<file path="src/rtl/mem_req_arbiter_pkg.sv">
// mem_req_arbiter_pkg: shared state encodings, RAM op codes and grant indices for the memory request arbiter.
package mem_req_arbiter_pkg;
  typedef enum logic [1:0] {
    ARB_IDLE    = 2'd0,
    ARB_WAIT_IF = 2'd1,
    ARB_WAIT_LD = 2'd2,
    ARB_WAIT_ST = 2'd3
  } arb_state_e;
  localparam logic RAM_LOAD  = 1'b0;
  localparam logic RAM_STORE = 1'b1;
  localparam int GNT_IF = 0;
  localparam int GNT_LD = 1;
  localparam int GNT_ST = 2;
endpackage

</file>
<file path="src/rtl/mem_arb_prio.sv">
// mem_arb_prio: one-hot priority select (store > load > fetch) with starvation override and rollback masking.
module mem_arb_prio
  import mem_req_arbiter_pkg::*;
(
  input  logic       en_i,
  input  logic       rollback_i,
  input  logic       starve_i,
  input  logic       if_v_i,
  input  logic       ld_v_i,
  input  logic       st_v_i,
  output logic [2:0] gnt_o
);
  logic if_ok, fch_win;
  assign if_ok   = if_v_i & ~rollback_i;
  // A starved fetch only overrides when it is actually grantable this cycle.
  assign fch_win = starve_i & if_ok;
  assign gnt_o[GNT_ST] = en_i & st_v_i & ~fch_win;
  assign gnt_o[GNT_LD] = en_i & ld_v_i & ~st_v_i & ~rollback_i & ~fch_win;
  assign gnt_o[GNT_IF] = en_i & if_ok & (fch_win | (~st_v_i & ~ld_v_i));
endmodule

</file>
<file path="src/rtl/mem_req_arbiter.sv">
// mem_req_arbiter: single-outstanding arbiter sharing MemCtrl between fetch, load and store requesters.
module mem_req_arbiter
  import mem_req_arbiter_pkg::*;
#(
  parameter int ADDR_W       = 32,
  parameter int DATA_W       = 32,
  parameter int BLOCK_W      = 128,
  parameter int STARVE_LIMIT = 8
) (
  input  logic               clk,
  input  logic               rst,
  input  logic               rdy,
  input  logic               rollback,
  input  logic               if_req_valid,
  input  logic [ADDR_W-1:0]  if_req_pc,
  output logic               if_req_ready,
  output logic               if_resp_valid,
  output logic [BLOCK_W-1:0] if_resp_block,
  input  logic               ld_req_valid,
  input  logic [ADDR_W-1:0]  ld_req_addr,
  input  logic [2:0]         ld_req_size,
  output logic               ld_req_ready,
  output logic               ld_resp_valid,
  output logic [DATA_W-1:0]  ld_resp_data,
  input  logic               st_req_valid,
  input  logic [ADDR_W-1:0]  st_req_addr,
  input  logic [DATA_W-1:0]  st_req_data,
  input  logic [2:0]         st_req_size,
  output logic               st_req_ready,
  output logic               st_resp_valid,
  output logic               mc_fch_enable,
  output logic [ADDR_W-1:0]  mc_fch_pc,
  output logic               mc_fch_rollback,
  input  logic               mc_fch_finish,
  input  logic [BLOCK_W-1:0] mc_fch_block,
  output logic               mc_ls_enable,
  output logic               mc_ls_sign,
  output logic [ADDR_W-1:0]  mc_ls_addr,
  output logic [2:0]         mc_ls_size,
  output logic [DATA_W-1:0]  mc_ls_store_data,
  input  logic               mc_ls_finish,
  input  logic [DATA_W-1:0]  mc_ls_data
);
  arb_state_e         state_q;
  logic [3:0]         starve_q;
  logic               fch_en_q, ls_en_q, ls_sign_q;
  logic               if_resp_q, ld_resp_q, st_resp_q;
  logic [ADDR_W-1:0]  fch_pc_q, ls_addr_q;
  logic [2:0]         ls_size_q;
  logic [DATA_W-1:0]  ls_wdata_q, ld_data_q;
  logic [BLOCK_W-1:0] if_block_q;
  logic [2:0]         gnt;
  logic               gnt_ls;
  mem_arb_prio u_prio (
    .en_i      (state_q == ARB_IDLE && rdy),
    .rollback_i(rollback),
    .starve_i  (starve_q == 4'(STARVE_LIMIT)),
    .if_v_i    (if_req_valid),
    .ld_v_i    (ld_req_valid),
    .st_v_i    (st_req_valid),
    .gnt_o     (gnt)
  );
  assign gnt_ls           = gnt[GNT_LD] | gnt[GNT_ST];
  assign if_req_ready     = gnt[GNT_IF];
  assign ld_req_ready     = gnt[GNT_LD];
  assign st_req_ready     = gnt[GNT_ST];
  assign mc_fch_rollback  = rollback;
  assign mc_fch_enable    = fch_en_q;
  assign mc_fch_pc        = fch_pc_q;
  assign mc_ls_enable     = ls_en_q;
  assign mc_ls_sign       = ls_sign_q;
  assign mc_ls_addr       = ls_addr_q;
  assign mc_ls_size       = ls_size_q;
  assign mc_ls_store_data = ls_wdata_q;
  assign if_resp_valid    = if_resp_q;
  assign if_resp_block    = if_block_q;
  assign ld_resp_valid    = ld_resp_q;
  assign ld_resp_data     = ld_data_q;
  assign st_resp_valid    = st_resp_q;
  always_ff @(posedge clk or negedge rst) begin
    if (!rst) begin
      state_q    <= ARB_IDLE;
      starve_q   <= '0;
      fch_en_q   <= 1'b0;
      ls_en_q    <= 1'b0;
      ls_sign_q  <= RAM_LOAD;
      if_resp_q  <= 1'b0;
      ld_resp_q  <= 1'b0;
      st_resp_q  <= 1'b0;
      fch_pc_q   <= '0;
      ls_addr_q  <= '0;
      ls_size_q  <= '0;
      ls_wdata_q <= '0;
      ld_data_q  <= '0;
      if_block_q <= '0;
    end else if (rdy) begin
      fch_en_q  <= gnt[GNT_IF];
      ls_en_q   <= gnt_ls;
      if_resp_q <= 1'b0;
      ld_resp_q <= 1'b0;
      st_resp_q <= 1'b0;
      // Counts LS grants that passed over a waiting fetch; saturates at 15.
      starve_q  <= (!if_req_valid || gnt[GNT_IF]) ? 4'd0 :
                   (gnt_ls && starve_q != 4'hf) ? starve_q + 4'd1 : starve_q;
      case (state_q)
        ARB_IDLE: begin
          if (gnt[GNT_ST]) begin
            state_q    <= ARB_WAIT_ST;
            ls_sign_q  <= RAM_STORE;
            ls_addr_q  <= st_req_addr;
            ls_size_q  <= st_req_size;
            ls_wdata_q <= st_req_data;
          end else if (gnt[GNT_LD]) begin
            state_q   <= ARB_WAIT_LD;
            ls_sign_q <= RAM_LOAD;
            ls_addr_q <= ld_req_addr;
            ls_size_q <= ld_req_size;
          end else if (gnt[GNT_IF]) begin
            state_q  <= ARB_WAIT_IF;
            fch_pc_q <= if_req_pc;
          end
        end
        ARB_WAIT_IF: begin
          if (rollback) begin
            state_q <= ARB_IDLE;
          end else if (mc_fch_finish) begin
            state_q    <= ARB_IDLE;
            if_block_q <= mc_fch_block;
            if_resp_q  <= 1'b1;
          end
        end
        ARB_WAIT_LD: begin
          if (rollback) begin
            state_q <= ARB_IDLE;
          end else if (mc_ls_finish) begin
            state_q   <= ARB_IDLE;
            ld_data_q <= mc_ls_data;
            ld_resp_q <= 1'b1;
          end
        end
        ARB_WAIT_ST: begin
          if (mc_ls_finish) begin
            state_q   <= ARB_IDLE;
            st_resp_q <= 1'b1;
          end
        end
        default: state_q <= ARB_IDLE;
      endcase
    end
  end
endmodule

</file>
<file path="config.mk">
export PLATFORM = asap7
export DESIGN_NAME = mem_req_arbiter
export DESIGN_NICKNAME = d
export VERILOG_FILES = /design/src/rtl/mem_req_arbiter_pkg.sv /design/src/rtl/mem_arb_prio.sv /design/src/rtl/mem_req_arbiter.sv
export SDC_FILE = /design/constraint.sdc
export NUM_CORES = 1
export LEC_CHECK = 0
export ABC_AREA = 1
export BUFFER_PORTS_ARGS = -buffer_cell BUFx2_ASAP7_75t_R
export CELL_PAD_IN_SITES_DETAIL_PLACEMENT = 1
export CELL_PAD_IN_SITES_GLOBAL_PLACEMENT = 1
export CORE_ASPECT_RATIO = 1.2
export CORE_MARGIN = 1.2
export CORE_UTILIZATION = 42
export CORNER = WC
export DETAILED_ROUTE_END_ITERATION = 16
export MAX_ROUTING_LAYER = M5
export PLACE_DENSITY_LB_ADDON = 0.1
export SYNTH_ARGS = -nofsm -noshare
export SYNTH_HDL_FRONTEND = slang
export SYNTH_HIERARCHICAL = 1
export SYNTH_MINIMUM_KEEP_SIZE = 0
export SYNTH_SLANG_ARGS = --single-unit
</file>
<file path="constraint.sdc">
# times in ps, capacitances in fF
create_clock -name clk -period 1110 [get_ports clk]
set_input_delay 55.5 -clock clk [delete_from_list [all_inputs] [get_ports clk]]
set_output_delay 55.5 -clock clk [all_outputs]
set_load 1 [all_outputs]
</file>
==> reports/metrics.yaml <==
hold_end: "if_resp_block[36]$_DFFE_PN0P_"
cts_tree: "done"
layout-drive-gt1-share_pct: 41.9
die_x_um: 22.4
p_per_area_nw_per_um2: 3840
yosys_warnings: 33
stdcell_area_um2: 297
critPathLaunchType: "flop"
hold_start: "mc_fch_block[36]"
failed_checks: "slew limit"
preCtsSetupSlack_ps: 237
arrival_ps: 984
period_needed_ps: 899
cts_root_buffer: "BUFx8"
firstDrtPassIters: 4
setup_slack_ps: 211
ys_ff_latch: 271
die_h_um: 26.4
min_path_cells: 5
min_path_type: "input port to flop"
clock_skew_ps: 12.8
place.gp.congestion: 0.628
hold_slack_ps: 7.00
core_um2: 473
seq_area_frac_synth_pct: 50.9
r2r_cells: 12
crit_required_ps: 1196
worst_pin_slew_ps: 329
insertedDiodeCount: 0
r2r_slack_ps: 211
rows: 88
fillers: 3918
port-buffer-count: 571
crit_type: "flop to flop"
areaGrowthSynthToFinish_pct: 47.2
grt_pass1_wl_um: 10700
rsz0062_at_grt: "false"
setup_viol: 0
crit_fanout: 60
placed_area_um2: 255
wl_per_cell_um: 2.40
hpwlAfterDp_um: 4510
cts_buffers: 17
clk_path_buf_depth: 3
dieArea_um2: 592
slew_headroom_pct: -2.85
grt_pass1_vias: 18300
htreeDepth: 1
ant_nets: 0
syn_area_per_cell_um2: 0.135
finalSetupTns_ps: 0
p_leak_uw: 2.92
vias_per_cell: 6.25
grt-ovfl-total: 0
grt_start_max_net_pins: 80
seq_area_um2: 103
wirelength_um: 7120
endpoint_kind: "flop"
reg2reg_to: "mc_ls_store_data[25]$_DFFE_PN0P_"
fin_util_pct: 62.8
grt_usage_pct: 18.5
cts_sinks: 271
syn_inst: 1492
multi_input_area_um2: 70.4
ir_drop_mv: 1.58
drt_iter0_drc: 393
drv_slew: 23
reg2reg_from: "state_q[1]$_DFFE_PN0P_"
drv_cap: 0
dr_total_vias: 18500
drc: 0
path_clk_slew_ps: 24
nNetsFinal: 3078
max_freq_ghz: 1.11
report.final.hold_viol_count: 0
mappedNetlistArea_um2: 202
start_util_pct: 42.7
fin_crit_sh_pct: 81.0
status: "finished with violations"
clk_latency_ps: 125
ios: 572
yosys.cell_types.count: 30
## flip-flops by register name (all words and copies together) (netlist names)
name and flops:
ld_resp_data 32, if_resp_valid 1, mc_ls_addr 32, mc_ls_size 3, state_q 2, mc_ls_store_data 32
ld_resp_valid 1, mc_ls_enable 1, starve_q 4, mc_fch_enable 1, mc_fch_pc 32, mc_ls_sign 1
if_resp_block 128, st_resp_valid 1
## synth_stat cells (all sizes together)
cell type,instances,area (um^2)
AND2,39,3.47
NAND2,52,4.72
OAI21,364,42.5
TIEHI,1,0.0437
OR2,2,0.175
OA21,2,0.204
AOI22,1,0.146
AND3,1,0.0875
DFFASRHQN,271,103
XOR2,1,0.160
AOI21,36,4.20
NOR2,78,7.06
NAND3,2,0.452
NOR3,2,0.452
INV,479,21.1
AO21,72,6.30
OR4,1,0.102
OAI22,1,0.146
OR3,3,0.262
BUF,84,7.76
## power breakdown
| group | switching (uW) | internal, uW | leakage [uW] |
|---|---|---|---|
| sequential | 46.1 | 368 | 0.630 |
| clock | 81.1 | 97.6 | 0.145 |
| combinational | 320 | 228 | 2.14 |
## per-layer routing
layer,vias to the layer above,wire length (um),GRT usage [%]
M4,323,929,6.34
M3,1400,3540,30.1
M1,6702,-,-
M6,0,0,-
M2,10100,2300,29.0
M7,-,0,-
M5,0,353,4.03
## kinds of logic after synthesis
family                    after synthesis  share of synthesized area [%]
xor gates and xnor gates                1                         0.0794
DFF                                   271                           50.9
buffers and inverters                 563                           14.3
and+or+nand+nor                       180                           8.31
other                                   1                         0.0217
AOI/OAI and AO/OA                     476                           26.5
## per-stage QoR
step,power (uW),cells
final,1140,2962
after detailed placement,929,2443
after CTS,1130,2962
after global routing,1190,2962
after floorplan,748,1762
after global placement,920,2443
## placed cells by master, fill, tap and decap left out, drive strengths merged
cell,synthesis,routed
BUF,84,1105
INV,479,482
OAI21,364,364
DFFASRHQN,271,271
TIEHI,1,271
NOR2,78,78
AO21,72,72
NAND2,52,52
AND2,39,39
AOI21,36,36
OR3,3,3
OR2,2,2
OA21,2,2
NOR3,2,2
NAND3,2,2
AND3,1,1
AOI22,1,1
OAI22,1,1
XOR2,1,1
OR4,1,1
## worst max-delay path by stage
stage / from / depth (start not counted) / to
3_3_place_gp: state_q[1]$_DFFE_PN0P_ / 12 / mc_ls_store_data[6]$_DFFE_PN0P_
3_5_place_dp: state_q[1]$_DFFE_PN0P_ / 12 / mc_ls_store_data[10]$_DFFE_PN0P_
4_1_cts: state_q[1]$_DFFE_PN0P_ / 12 / mc_ls_store_data[10]$_DFFE_PN0P_
5_1_grt: state_q[1]$_DFFE_PN0P_ / 12 / mc_ls_store_data[6]$_DFFE_PN0P_
2_1_floorplan: state_q[1]$_DFFE_PN0P_ / 14 / mc_ls_store_data[22]$_DFFE_PN0P_
6_report: state_q[1]$_DFFE_PN0P_ / 12 / mc_ls_store_data[25]$_DFFE_PN0P_
## layout make-up
cell class | instances | area share, %
Sequential cell | 271 | 34.5
Timing Repair Buffer | 1078 | 26.7
Multi-Input combinational cell | 657 | 23.7
Inverter | 479 | 7.08
Tie cell | 271 | 3.99
Clock buffer | 27 | 2.22
Tap cell | 176 | 1.73
Clock inverter | 3 | 0.103
## critical path, cell delays in order (launching register included)
cell and delay (ps):
DFFASRHQNx1 120, NAND2x1 69, INVx1 49, NAND2x1 26, INVx1 37, NAND2x1 40, NOR2x2 74, INVx2 40
BUFx2 111, OR3x1 94, BUFx6f 97, NAND2x1 43, OAI21x1 22
## repair_timing
item                                    in CTS  in global routing
setup buffers                                0                  0
hold buffers                               489                  0
endpoints found under the hold margin      343                  0
endpoints found under the setup margin       0                  0
Note: power is estimated with default switching activity, not from simulation.
